**src/rtl/pulse_stretcher_if.sv**
```systemverilog
`default_nettype none
// ============================================================================
//  Module      : pulse_stretcher_if
//  Description : Request/level bundle between a pulse source and the pulse
//                stretcher. The master raises requests and observes status.
//                The slave is the stretcher and drives the output level.
//  Revision    : 1.0 - initial release
// ============================================================================
interface pulse_stretcher_if #(
   parameter int PEND_W = 2
);
   logic              pulseInput;
   logic              signalOutput;
   logic              busy;
   logic [PEND_W-1:0] pendingCount;
   logic              overflow;

   modport master (
      output pulseInput,
      input  signalOutput,
      input  busy,
      input  pendingCount,
      input  overflow
   );

   modport slave (
      input  pulseInput,
      output signalOutput,
      output busy,
      output pendingCount,
      output overflow
   );
endinterface
`default_nettype wire

```
**src/rtl/pulse_stretcher.sv**
```systemverilog
`default_nettype none
// ============================================================================
//  Module      : pulse_stretcher
//  Description : Turns single-cycle request pulses into a clean output level.
//                Each request gives HIGH_CYCLES high cycles, then at least
//                GAP_CYCLES low cycles. Requests that arrive while busy are
//                held in a saturating counter and replayed in order.
//  Revision    : 1.0 - initial release
// ============================================================================
module pulse_stretcher #(
   parameter int HIGH_CYCLES = 8,
   parameter int GAP_CYCLES  = 4,
   parameter int CNT_W       = 8,
   parameter int PEND_W      = 2
) (
   input  wire logic          Clk,
   input  wire logic          Reset,
   pulse_stretcher_if.slave   bus
);

   typedef enum logic [1:0] {
      IDLE   = 2'd0,
      ACTIVE = 2'd1,
      GAP    = 2'd2
   } state_t;

   // Timer reload values. The timer counts down to zero, so each phase
   // lasts (load + 1) cycles.
   localparam logic [CNT_W-1:0]  HIGH_LOAD = CNT_W'(HIGH_CYCLES - 1);
   localparam logic [CNT_W-1:0]  GAP_LOAD  = CNT_W'(GAP_CYCLES - 1);
   localparam logic [CNT_W-1:0]  CNT_ONE   = CNT_W'(1);
   localparam logic [PEND_W-1:0] PEND_ONE  = PEND_W'(1);
   localparam logic [PEND_W-1:0] PEND_MAX  = {PEND_W{1'b1}};

   state_t            state_q, state_d;
   logic [CNT_W-1:0]  timer_q, timer_d;
   logic [PEND_W-1:0] pend_q,  pend_d;
   logic              ovf_q,   ovf_d;
   logic              sig_q,   sig_d;
   logic              busy_q,  busy_d;

   // Set when the current request has to be queued, not started now.
   logic              enqueue;
   logic              timer_zero;
   logic              pend_nonzero;

   assign timer_zero   = (timer_q == '0);
   assign pend_nonzero = (pend_q != '0);

   // Next-state, timer and queue logic.
   always_comb begin
      state_d = state_q;
      timer_d = timer_q;
      pend_d  = pend_q;
      ovf_d   = 1'b0;
      enqueue = 1'b0;

      case (state_q)
         IDLE: begin
            if (bus.pulseInput) begin
               state_d = ACTIVE;
               timer_d = HIGH_LOAD;
            end
         end

         ACTIVE: begin
            enqueue = bus.pulseInput;
            if (!timer_zero) begin
               timer_d = timer_q - CNT_ONE;
            end else begin
               state_d = GAP;
               timer_d = GAP_LOAD;
            end
         end

         GAP: begin
            if (!timer_zero) begin
               timer_d = timer_q - CNT_ONE;
               enqueue = bus.pulseInput;
            end else if (pend_nonzero || bus.pulseInput) begin
               // Back-to-back start: one request is consumed here. A new
               // request arriving now replaces the consumed one, so the
               // count only drops when nothing arrives.
               state_d = ACTIVE;
               timer_d = HIGH_LOAD;
               if (pend_nonzero && !bus.pulseInput) begin
                  pend_d = pend_q - PEND_ONE;
               end
            end else begin
               state_d = IDLE;
            end
         end

         default: begin
            state_d = IDLE;
            timer_d = '0;
            pend_d  = '0;
         end
      endcase

      // Saturating queue: a request that finds the queue full is dropped
      // and flagged for one cycle.
      if (enqueue) begin
         if (pend_q != PEND_MAX) begin
            pend_d = pend_q + PEND_ONE;
         end else begin
            ovf_d = 1'b1;
         end
      end

      sig_d  = (state_d == ACTIVE);
      busy_d = (state_d != IDLE);
   end

   // State and output registers with synchronous active-low reset.
   always_ff @(posedge Clk) begin
      if (!Reset) begin
         state_q <= IDLE;
         timer_q <= '0;
         pend_q  <= '0;
         ovf_q   <= 1'b0;
         sig_q   <= 1'b0;
         busy_q  <= 1'b0;
      end else begin
         state_q <= state_d;
         timer_q <= timer_d;
         pend_q  <= pend_d;
         ovf_q   <= ovf_d;
         sig_q   <= sig_d;
         busy_q  <= busy_d;
      end
   end

   assign bus.signalOutput = sig_q;
   assign bus.busy         = busy_q;
   assign bus.pendingCount = pend_q;
   assign bus.overflow     = ovf_q;

endmodule
`default_nettype wire

```
**src/flat_wrapper.sv**
```systemverilog
// flat-port wrapper written by rule: the top's interface ports become plain ports
module pulse_stretcher_flat 
#(
   parameter int HIGH_CYCLES = 8,
   parameter int GAP_CYCLES  = 4,
   parameter int CNT_W       = 8,
   parameter int PEND_W      = 2
)
  (Clk, Reset, bus_pulseInput, bus_signalOutput, bus_busy, bus_pendingCount, bus_overflow);
  pulse_stretcher_if #(.PEND_W(PEND_W)) bus_i ();
  input  wire logic Clk;
  input  wire logic Reset;
  input wire logic [$bits(bus_i.pulseInput)-1:0] bus_pulseInput;
  output wire logic [$bits(bus_i.signalOutput)-1:0] bus_signalOutput;
  output wire logic [$bits(bus_i.busy)-1:0] bus_busy;
  output wire logic [$bits(bus_i.pendingCount)-1:0] bus_pendingCount;
  output wire logic [$bits(bus_i.overflow)-1:0] bus_overflow;
  assign bus_i.pulseInput = bus_pulseInput;
  assign bus_signalOutput = bus_i.signalOutput;
  assign bus_busy = bus_i.busy;
  assign bus_pendingCount = bus_i.pendingCount;
  assign bus_overflow = bus_i.overflow;
  pulse_stretcher #(.HIGH_CYCLES(HIGH_CYCLES), .GAP_CYCLES(GAP_CYCLES), .CNT_W(CNT_W), .PEND_W(PEND_W)) u_core (.Clk(Clk), .Reset(Reset), .bus(bus_i));
endmodule
```
**config.mk**
```make
export PLATFORM = asap7
export DESIGN_NAME = pulse_stretcher_flat
export DESIGN_NICKNAME = d
export VERILOG_FILES = /design/src/rtl/pulse_stretcher_if.sv /design/src/rtl/pulse_stretcher.sv /design/src/flat_wrapper.sv
export SDC_FILE = /design/constraint.sdc
export NUM_CORES = 1
export LEC_CHECK = 0
export BUFFER_PORTS_ARGS = -buffer_cell BUFx2_ASAP7_75t_R
export CORE_UTILIZATION = 24
export CORNER = TC
export DETAILED_ROUTE_END_ITERATION = 10
export PLACE_DENSITY = 0.45
export SKIP_LAST_GASP = 1
export SLEW_MARGIN = 10
export SYNTH_ARGS = -nofsm -noshare
export SYNTH_HDL_FRONTEND = slang
export SYNTH_SLANG_ARGS = --single-unit
```
**constraint.sdc**
```tcl
# times in ps, capacitances in fF
create_clock -name Clk -period 530 [get_ports Clk]
set_clock_uncertainty 15 [all_clocks]
set_input_delay 53 -clock Clk [delete_from_list [all_inputs] [get_ports Clk]]
set_output_delay 53 -clock Clk [all_outputs]
set_load 5 [all_outputs]
```
# == Yosys cells after proc, flatten, opt, wreduce, memory -nomap -nowiden ==
# Index checks and enable logic that the tools add are counted.
# totals
regBits,15
in_bits,3
out_inout_bits,5
elab_cells,44
# classes
n_addsub,3
eq_ne,6
n_mux,19
n_reduce_logical,10
# op_table
op,n
8-bit two-way mux,4
8-bit one-hot mux with 3 select lines,1
2-bit two-way mux,8
8-bit zero test,1
8-bit by 1-bit subtractor with 8-bit output (second input constant),1
2-bit one-hot mux with 3 select lines,1
2-bit by 1-bit equality test with 1-bit output (second input constant),2
2-bit != test (second input constant),2
2-bit one-hot mux with 2 select lines,1
2-bit AND reduction,2
2-bit nonzero test,2
1-bit two-way mux,3
3-bit != test (second input constant),1
2-bit by 1-bit adder with 2-bit output (second input constant),1
2-bit equality test (second input constant),1
2-bit zero test,1
1-bit one-hot mux with 2 select lines,1
2-bit OR reduction,1
2-bit by 1-bit subtractor with 2-bit output (second input constant),1
1-bit logical AND,1
1-bit zero test,1
1-bit logical OR,1

# == Longest topological paths before layout ==
# Gate-level depths: netlist of run 1.
# depth
depth_word,8
depth_mapped,5
depth_no_buf,4

# == Worst setup path after synthesis of run 1 ==
# Ideal clock, no wire load.
# synth_timing
path_kind,register to register
from,reg u_core.timer_q[2]
to,reg u_core.pend_q[0] (netlist: u_core.bus.pendingCount[0])
arrival_time_ps,227.2
required_time_ps,508.7
path_slack_ps,281.4
stages_incl_launch_ff,5
n_path_buf,0
period_less_slack_ps,248.6
path_cell_list,DFFHQNx1 > AND5x2 > AOI211x1 > OA211x2 > OR3x1
# synth_via
elab_chain_len,5
elab_cells_between_ends,7
classes_between,mux: 6; reduce/logical: 1
# synth_lines
element,line_no,text
start: declaration,pulse_stretcher.sv:36,"logic [CNT_W-1:0] timer_q, timer_d;"
start signal: assignment,pulse_stretcher.sv:126,timer_q <= timer_d;
8-bit zero test *,pulse_stretcher.sv:47,assign timer_zero = (timer_q == '0);
2-bit two-way mux,pulse_stretcher.sv:77,if (!timer_zero) begin
2-bit one-hot mux with 2 select lines,pulse_stretcher.sv:58,case (state_q)
2-bit two-way mux,pulse_stretcher.sv:104,if (pend_q != PEND_MAX) begin
2-bit two-way mux *,pulse_stretcher.sv:103,if (enqueue) begin
end signal: assignment,pulse_stretcher.sv:127,pend_q <= pend_d;
end: declaration,pulse_stretcher.sv:37,"logic [PEND_W-1:0] pend_q, pend_d;"
# Every way passes the cells marked *; elsewhere a longest branch is shown, timed or not.
# A chain may end at the register's enable or synchronous reset.

# == Final worst setup path of run 1 ==
# layout_timing
from,reg u_core.timer_q[0]
to,reg u_core.pend_q[0] (netlist: u_core.bus.pendingCount[0])
# Same word-level chain as after synthesis.

==> results of run 1 <==
metal layers:
metal | part of all wire (%) | vias up | wire (um) | GRT usage (%)
M7 | 0 | - | 0 | 0
M6 | 0 | 0 | 0 | 0
M5 | 2.0 | 0 | 5 | 0.9052
M4 | 6.6 | 7 | 17 | 1.597
M3 | 49 | 42 | 125 | 6.880
M2 | 42 | 534 | 107 | 8.483
M1 | - | 404 | - | -
critical path: stages, from the launching register on:
cell      delay [ps]
DFFHQNx1          88
AND5x2            56
AOI211x1          41
OA211x2           46
OR3x1             29
flip-flops by register name, indices dropped and copies added (netlist names):
| register | flops |
|---|---|
| u_core.timer_q | 8 |
| u_core.bus.pendingCount | 2 |
| u_core.state_q | 2 |
| u_core.bus.busy | 1 |
| u_core.bus.overflow | 1 |
area by class of cell:
| cell class | instances | share of cell area, % |
|---|---|---|
| timing repair buffer | 7 | 3.274 |
| inverter | 12 | 3.368 |
| sequential | 14 | 26.19 |
| multi-input combinational | 78 | 55.66 |
| clock buffer | 3 | 1.403 |
| tap | 54 | 10.10 |
worst max-delay path by stage:
| stage | end | slack, ps | cells after the start | startpoint |
|---|---|---|---|---|
| 3_3_place_gp | u_core.bus.pendingCount[0]$_SDFF_PN0_ | 262 | 4 | u_core.timer_q[0]$_SDFFE_PN0P_ |
| 4_1_cts | u_core.bus.pendingCount[0]$_SDFF_PN0_ | 255 | 4 | u_core.timer_q[0]$_SDFFE_PN0P_ |
| 2_1_floorplan | u_core.bus.pendingCount[0]$_SDFF_PN0_ | 281 | 4 | u_core.timer_q[2]$_SDFFE_PN0P_ |
| 6_report | u_core.bus.pendingCount[0]$_SDFF_PN0_ | 253 | 4 | u_core.timer_q[0]$_SDFFE_PN0P_ |
| 5_1_grt | u_core.bus.pendingCount[0]$_SDFF_PN0_ | 247 | 4 | u_core.timer_q[0]$_SDFFE_PN0P_ |
| 3_5_place_dp | u_core.bus.pendingCount[0]$_SDFF_PN0_ | 258 | 4 | u_core.timer_q[0]$_SDFFE_PN0P_ |
where the power goes:
group / internal, W / switching [W] / leakage, nW
Clock: 0.00000589 / 0.0000102 / 0.205
Sequential: 0.0000420 / 0.0000134 / 3.13
Combinational: 0.0000346 / 0.0000358 / 8.47
Total: 0.0000825 / 0.0000594 / 11.8
stage by stage:
step | instance area (um2) | cells | setup slack, ps | util, % | hold WS (ps)
after floorplan | 13.94 | 111 | 281.4 | - | 50.39
after global routing | 15.59 | 168 | 246.9 | 28.28 | 28.78
final | 15.59 | 168 | 253.3 | 28.28 | 29.75
after global placement | 15.37 | 165 | 262.2 | 27.88 | 67.39
after detailed placement | 15.37 | 165 | 258.5 | 27.88 | 67.43
after CTS | 15.59 | 168 | 254.9 | 28.28 | 28.69
layout by cell type, fill, tap and decap left out, drive strengths merged:
cell / instances
BUF: 10
NAND2: 8
AND4: 5
AO221: 1
OA211: 4
NAND3: 2
XNOR2: 2
AO32: 3
AO31: 1
XOR2: 1
OAI21: 3
AND5: 3
DFFHQN: 14
AND3: 8
AOI21: 2
AO21: 5
AO211: 1
AND2: 11
OA21: 6
OR2: 2
INV: 12
AOI221: 1
AOI211: 2
OR5: 2
NOR2: 3
OR3: 2
logic make-up after synthesis:
group / after synthesis / share of synthesized area, %
xor+xnor: 3 / 3.452
flops: 14 / 29.29
buf+inv: 19 / 8.473
simple gates: 46 / 32.85
compound gates: 29 / 25.94
==> impl_metrics.py, run 1 <==
metrics = {
    "timing": {
        "post-route-period-util_pct": 52.21,
        "drv_slew": 0,
        "hold_viol_final": 0,
        "rsz0062_at_grt": "no",
        "slew-limit-headroom_pct": 68.65,
        "worst_pin_slew_ps": 100.3,
        "fmax_ghz": 3.614,
        "fin_crit_ps": 276.7,
        "setup_tns_ps": 0,
        "setup_viol": 0,
    },
    "grt": {
        "grt_pass1_wl_um": 420,
        "track_usage_pct": 3.669,
        "grt_max_degree": 16,
        "grt_pass1_vias": 931,
        "overflow": 0,
    },
    "setup_path": {
        "path_max_fanout": 8,
        "start_kind": "flop",
        "path_class": "reg -> reg",
        "r2r_cells": 4,
        "cp.required_ps": 556,
        "timing.rr.end": "u_core.bus.pendingCount[0]$_SDFF_PN0_",
        "cp.arrival_ps": 302,
        "crit_path_end_kind": "flop",
        "r2r_slack_ps": 253,
        "regToRegStartpoint": "u_core.timer_q[0]$_SDFFE_PN0P_",
    },
    "clocking": {
        "cts_tree": "built",
        "cts_hold_buf": 0,
        "cts_max_path_buffers": 2,
        "post-cts-setup-buffer-count": 0,
        "clkLatencyLatePin_ps": 43,
        "h-tree-depth": 1,
        "clk_pin_slew_ps": 26,
        "cts_buffers": 3,
        "cts-resized-gates": 0,
        "cts_root_buffer": "BUFx2",
        "clock_sinks": 14,
    },
    "drt": {
        "wirelength_um": 256,
        "wl_per_cell_um": 1.524,
        "drc": 0,
        "antenna_left": 0,
        "dr_total_vias": 987,
        "first_pass_iters": 3,
        "drt_iter0_markers": 48,
        "viasPerCell": 5.875,
    },
    "yosys": {
        "yosys.area.top_type_share_pct": 29.29,
        "syn_nets": 114,
        "ys_async_sr_fraction_pct": 0,
        "yosysMostFrequentCell": "DFFHQNx1",
        "synthTopCellsByArea": "DFFHQNx1 29%, AND2x2 6.9%, NAND2x1 5.0%, AND3x1 4.4%, OA21x2 4.4%",
        "ys_ff_latch": 14,
        "syn_inst": 111,
        "synth_warnings": 1,
        "synthDistinctLibCells": 29,
        "synth_ff_type": "DFFHQNx1",
        "synth_area_um2": 13.94,
        "syn_area_per_cell_um2": 0.1256,
        "ys_seq_area_share_pct": 29.29,
        "yosys.area.top_type": "DFFHQNx1",
        "yosys-top-cells-count": "14 x DFFHQNx1, 12 x INVx1, 11 x AND2x2, 8 x NAND2x1, 7 x AND3x1",
    },
    "power": {
        "p_leak_nw": 11.80,
        "ir_drop_uv": 1193,
        "pwr_density_cell_nw_per_um2": 9100,
        "power_w": 0.0001418,
    },
    "layout": {
        "drive_gt1_share_pct": 35.09,
        "regArea_um2": 4.082,
        "diodes": 0,
        "multiInputGateArea_um2": 8.675,
        "num-nets-final": 119,
        "fillerInstances": 256,
        "area_growth_pct": 11.82,
    },
    "place": {
        "gp_congestion": 0.5195,
        "port-buffer-count": 7,
        "hpwl_um": 191.9,
    },
    "floorplanning": {
        "coreArea_um2": 55.11,
        "ioPinCount": 8,
        "start_util_pct": 25.29,
        "dieArea_um2": 92.54,
        "die_w_um": 9.620,
        "rows": 27,
        "dieHeight_um": 9.620,
    },
    "job": {
        "drv_cap": 0,
    },
    "worst_hold_path": {
        "hold_class": "in -> reg",
        "worstHoldEndpoint": "u_core.bus.busy$_SDFF_PN0_",
        "min_path_cells": 2,
        "hp-start": "Reset",
    },
    "run_status": {
        "status": "complete, no violations",
    },
}
No activity file was read; power rests on OpenSTA's default activity.
==> run 2: changes to the inputs <==
clock period = 260 ps   (was 530 ps; I/O delays follow)
==> run 2 against run 1 <==
Against the previous run:
- die area did not move
- critical path depth did not move
- register-to-register slack got worse by 240 ps
- largest power group unchanged
==> impl_metrics.py, run 2 (same netlist as run 1, synthesis figures left out) <==
metrics = {
    "clocking": {
        "cts_tree": "built",
        "cts_buffers": 3,
        "h-tree-depth": 1,
        "cts_max_path_buffers": 2,
        "clk_pin_slew_ps": 27,
        "post-cts-setup-buffer-count": 0,
        "cts-resized-gates": 0,
        "clkLatencyLatePin_ps": 43,
        "clock_sinks": 14,
        "cts_root_buffer": "BUFx2",
        "cts_hold_buf": 0,
    },
    "floorplanning": {
        "coreArea_um2": 55.11,
        "die_w_um": 9.620,
        "dieHeight_um": 9.620,
        "ioPinCount": 8,
        "start_util_pct": 25.29,
        "rows": 27,
        "dieArea_um2": 92.54,
    },
    "drt": {
        "wl_per_cell_um": 1.508,
        "drt_iter0_markers": 11,
        "drc": 0,
        "routed-wl-m3_um": 132,
        "viasPerCell": 5.860,
        "wl_m2_um": 121,
        "dr_total_vias": 1049,
        "dr_wl_m4_um": 15,
        "antenna_left": 0,
        "first_pass_iters": 3,
        "wirelength_um": 270,
    },
    "power": {
        "switching_share_pct": 40.91,
        "clockPowerShare_pct": 10.9,
        "ir_drop_uv": 3672,
        "pwr_density_cell_nw_per_um2": 18680,
        "p_leak_nw": 13.49,
        "internal-power_w": 0.0001826,
        "p_sw_w": 0.0001265,
        "power_w": 0.0003091,
        "combPwrFrac_pct": 57.4,
        "p_seq_share_pct": 31.7,
    },
    "layout": {
        "area_growth_pct": 18.73,
        "largest_reg_flops": 8,
        "fillerInstances": 263,
        "regMostFlops": "u_core.timer_q",
        "multiInputGateArea_um2": 8.675,
        "num-nets-final": 130,
        "final_cell_mix": "14 x DFFHQNx1, 12 x INVx1, 11 x AND2x2, 11 x BUFx3, 10 x BUFx2",
        "fin_area_um2": 16.55,
        "regArea_um2": 4.082,
        "instances_no_fill": 179,
        "drive_gt1_share_pct": 40.80,
        "layout_commonest_cell": "DFFHQNx1",
        "diodes": 0,
    },
    "place": {
        "port-buffer-count": 7,
        "gp_congestion": 0.5236,
        "dp.cells": 176,
        "place_area_um2": 16.33,
        "hpwl_um": 213.7,
    },
    "worst_hold_path": {
        "min_path_cells": 2,
        "worstHoldEndpoint": "u_core.bus.busy$_SDFF_PN0_",
        "hold_class": "in -> reg",
        "hp-start": "Reset",
    },
    "timing": {
        "setup_tns_ps": 0,
        "fmax_ghz": 3.998,
        "drv_slew": 0,
        "slew-limit-headroom_pct": 82.12,
        "rsz0062_at_grt": "no",
        "fin_crit_ps": 250.1,
        "post-route-period-util_pct": 96.20,
        "hold_viol_final": 0,
        "setup_viol": 0,
        "holdWs_ps": 2.903,
        "worst_pin_slew_ps": 57.21,
    },
    "setup_path": {
        "cp.arrival_ps": 277,
        "cp.required_ps": 286,
        "r2r_cells": 4,
        "crit_path_end_kind": "flop",
        "start_kind": "flop",
        "timing.rr.end": "u_core.bus.pendingCount[0]$_SDFF_PN0_",
        "path_max_fanout": 5,
        "path_class": "reg -> reg",
        "regToRegStartpoint": "u_core.timer_q[0]$_SDFFE_PN0P_",
        "r2r_slack_ps": 10,
        "crit_start": "u_core.timer_q[0]$_SDFFE_PN0P_",
    },
    "grt": {
        "m4_usage_pct": 1.551,
        "overflow": 0,
        "grt_pass1_wl_um": 440,
        "grt_use_m2_pct": 8.765,
        "grt_max_degree": 16,
        "busiest_layer": "M2",
        "track_usage_pct": 3.773,
        "m3_usage_pct": 7.582,
        "grt_pass1_vias": 1005,
    },
    "run_status": {
        "status": "complete, no violations",
    },
    "job": {
        "drv_cap": 0,
    },
}
==> run 2: cell types whose count changed in the layout (fill, tap and decap cells not counted) <==
cell   delta
BUFx3    +11
==> run 2: metrics by stage <==
step	setup slack, ps	utilization, %
final	9.888	30.03
after floorplan	11.44	-
after global placement	15.12	29.63
after global routing	5.128	30.03
after CTS	10.56	30.03
after detailed placement	13.51	29.63
==> run 2: worst max-delay path by stage <==
stage / to / slack, ps / depth (start not counted)
global route: u_core.bus.pendingCount[0]$_SDFF_PN0_ / 5 / 4
detailed placement: u_core.timer_q[6]$_SDFFE_PN0P_ / 14 / 5
CTS: u_core.bus.pendingCount[0]$_SDFF_PN0_ / 11 / 4
floorplan: u_core.bus.pendingCount[0]$_SDFF_PN0_ / 11 / 4
global placement: u_core.timer_q[6]$_SDFFE_PN0P_ / 15 / 5
finish: u_core.bus.pendingCount[0]$_SDFF_PN0_ / 10 / 4
==> run 2: cell type report <==
type	count	area share (%)
inverters	12	3.172
multi-input cells	78	52.42
clock buffers	3	1.322
repair buffers	18	8.899
well taps	54	9.515
flip-flops and latches	14	24.67
==> run 2: layer usage <==
metal / vias to the layer above / share of wire (%)
M7: - / 0
M3: 39 / 49
M6: 0 / 0
M2: 580 / 45
M4: 4 / 5.6
M1: 426 / -
M5: 0 / 0.37
==> run 2: power groups by stage <==
stage	logic (W)	registers (W)	clock network, W
2_1_floorplan	0.000149	0.000101	0
3_3_place_gp	0.000177	0.000101	0
3_5_place_dp	0.000177	0.000101	0
4_1_cts	0.000178	0.0000982	0.0000338
5_1_grt	0.000184	0.0000991	0.0000358
6_report	0.000177	0.0000980	0.0000337
==> run 2: worst max-delay path, cell delays in order (launching register included) <==
cell and delay, ps:
DFFHQNx1 71, AND5x2 50, AOI211x1 39, OA211x2 45, OR3x1 29
==> run 3: changes to the inputs <==
CORE_ASPECT_RATIO = 1.25   (was default)
==> run 3 against run 2 <==
Against the previous run:
- cell area is 3.9% higher
- worst setup slack better by 2.5 ps
- sequential cell count unchanged
- worst hold slack improved by 0.64 ps
- sequential power rose by 1%
- clock power is 3% lower
- core utilization grew 0.40 points
- critical endpoint unchanged
- global-route usage is 0.22 points higher
- die area up 0.22%
- critical path depth rose by 1
- combinational power is 5% higher
- sequential share of layout area decreased by 0.92 points
==> impl_metrics.py, run 3 (same netlist as run 1, synthesis figures left out) <==
metrics = {
    "setup_path": {
        "r2r_cells": 5,
        "cp.arrival_ps": 266,
        "start_kind": "flop",
        "r2r_slack_ps": 12,
        "regToRegStartpoint": "u_core.timer_q[2]$_SDFFE_PN0P_",
        "cp.required_ps": 278,
        "timing.rr.end": "u_core.bus.pendingCount[0]$_SDFF_PN0_",
        "path_class": "reg -> reg",
        "crit_path_end_kind": "flop",
        "path_max_fanout": 4,
    },
    "clocking": {
        "cts-resized-gates": 0,
        "cts_root_buffer": "BUFx2",
        "clock_sinks": 14,
        "cts_buffers": 3,
        "clk_pin_slew_ps": 27,
        "cts_tree": "built",
        "h-tree-depth": 1,
        "cts_max_path_buffers": 2,
        "clkLatencyLatePin_ps": 43,
    },
    "grt": {
        "overflow": 0,
        "grt_pass1_wl_um": 466,
        "grt_pass1_vias": 1022,
        "grt_max_degree": 16,
        "track_usage_pct": 3.991,
    },
    "layout": {
        "fin_area_um2": 17.19,
        "instances_no_fill": 191,
        "final_cell_mix": "14 x BUFx3, 14 x DFFHQNx1, 12 x INVx1",
        "num-nets-final": 134,
        "area_growth_pct": 23.33,
        "diodes": 0,
        "drive_gt1_share_pct": 42.64,
        "largest_reg_flops": 8,
        "regMostFlops": "u_core.timer_q",
    },
    "power": {
        "ir_drop_uv": 2697,
        "p_leak_nw": 14.16,
        "pwr_density_cell_nw_per_um2": 18490,
    },
    "timing": {
        "rsz0062_at_grt": "no",
        "fmax_ghz": 4.038,
        "drv_slew": 0,
        "setup_tns_ps": 0,
        "slew-limit-headroom_pct": 81.97,
        "fin_crit_ps": 247.6,
        "post-route-period-util_pct": 95.25,
        "setup_viol": 0,
        "hold_viol_final": 0,
        "worst_pin_slew_ps": 57.70,
    },
    "drt": {
        "viasPerCell": 5.440,
        "drt_iter0_markers": 9,
        "wl_per_cell_um": 1.513,
        "wirelength_um": 289,
        "antenna_left": 0,
        "dr_total_vias": 1039,
        "drc": 0,
        "first_pass_iters": 2,
    },
    "place": {
        "port-buffer-count": 7,
        "hpwl_um": 226.8,
        "place_area_um2": 16.62,
        "dp.cells": 184,
        "gp_congestion": 0.5419,
    },
    "floorplanning": {
        "rows": 31,
        "dieHeight_um": 10.52,
        "coreArea_um2": 56.50,
        "dieArea_um2": 92.74,
        "ioPinCount": 8,
        "die_w_um": 8.816,
        "start_util_pct": 24.67,
    },
    "worst_hold_path": {
        "min_path_cells": 2,
        "worstHoldEndpoint": "u_core.timer_q[5]$_SDFFE_PN0P_",
        "hold_class": "in -> reg",
        "hp-start": "Reset",
    },
    "run_status": {
        "status": "complete, no violations",
    },
    "job": {
        "drv_cap": 0,
    },
}
## run 3: cell count changes in the layout (fill, tap and decap cells not counted), sizes merged
| cell | change |
|---|---|
| BUF | +4 |
## run 3: area by class of cell
type	count	area [um2]
Fill cell	288	39.31
Multi-Input combinational cell	78	8.675
Sequential cell	14	4.082
Timing Repair Buffer	22	1.881
Tap cell	62	1.808
Inverter	12	0.5249
Clock buffer	3	0.2187
## run 3: worst max-delay path by stage
| stage | depth (start not counted) | endpoint | start |
|---|---|---|---|
| after floorplan | 4 | u_core.bus.pendingCount[0]$_SDFF_PN0_ | u_core.timer_q[2]$_SDFFE_PN0P_ |
| after global placement | 5 | u_core.bus.pendingCount[0]$_SDFF_PN0_ | u_core.timer_q[2]$_SDFFE_PN0P_ |
| after detailed placement | 4 | u_core.bus.pendingCount[0]$_SDFF_PN0_ | u_core.timer_q[1]$_SDFFE_PN0P_ |
| after CTS | 4 | u_core.bus.pendingCount[0]$_SDFF_PN0_ | u_core.timer_q[0]$_SDFFE_PN0P_ |
| after global routing | 4 | u_core.bus.pendingCount[0]$_SDFF_PN0_ | u_core.timer_q[2]$_SDFFE_PN0P_ |
| final | 5 | u_core.bus.pendingCount[0]$_SDFF_PN0_ | u_core.timer_q[2]$_SDFFE_PN0P_ |
## run 3: per-layer routing
| layer | part of all wire (%) | up-vias | track usage (%) | wire (um) |
|---|---|---|---|---|
| M1 | - | 434 | - | - |
| M2 | 41 | 557 | 8.310 | 118 |
| M3 | 52 | 41 | 8.562 | 149 |
| M4 | 5.2 | 7 | 1.209 | 15 |
| M5 | 2.1 | 0 | 1.150 | 6 |
| M6 | 0 | 0 | 0 | 0 |
| M7 | 0 | - | 0 | 0 |
## run 3: worst max-delay path, cell delays in order (launching register included)
cell      delay, ps
DFFHQNx1         68
BUFx3            27
AND4x1           42
AND5x1           44
AND3x1           26
OR3x1            17
## run 3: metrics by stage
stage                     hold slack [ps]  util [%]  setup slack, ps  total power (W)
after CTS                           3.003     29.81            7.391        0.0003129
after global placement              53.72     29.42            13.12        0.0002813
after detailed placement            54.12     29.42            9.212        0.0002817
final                               3.544     30.43            12.36        0.0003178
after global routing                3.356     30.43            3.003        0.0003303
after floorplan                     23.39         -            11.44        0.0002493
## run 3: power breakdown
part           switching [W]  leakage, nW  internal, W
Combinational      0.0000938         10.8    0.0000920
Sequential         0.0000136         3.13    0.0000855
Clock              0.0000208        0.205    0.0000120
Total               0.000128         14.2     0.000190
## run 3: repair_timing
item                                    in CTS  in global routing
endpoints found under the setup margin       0                  1
hold buffers                                 0                  0
setup buffers                                0                  4
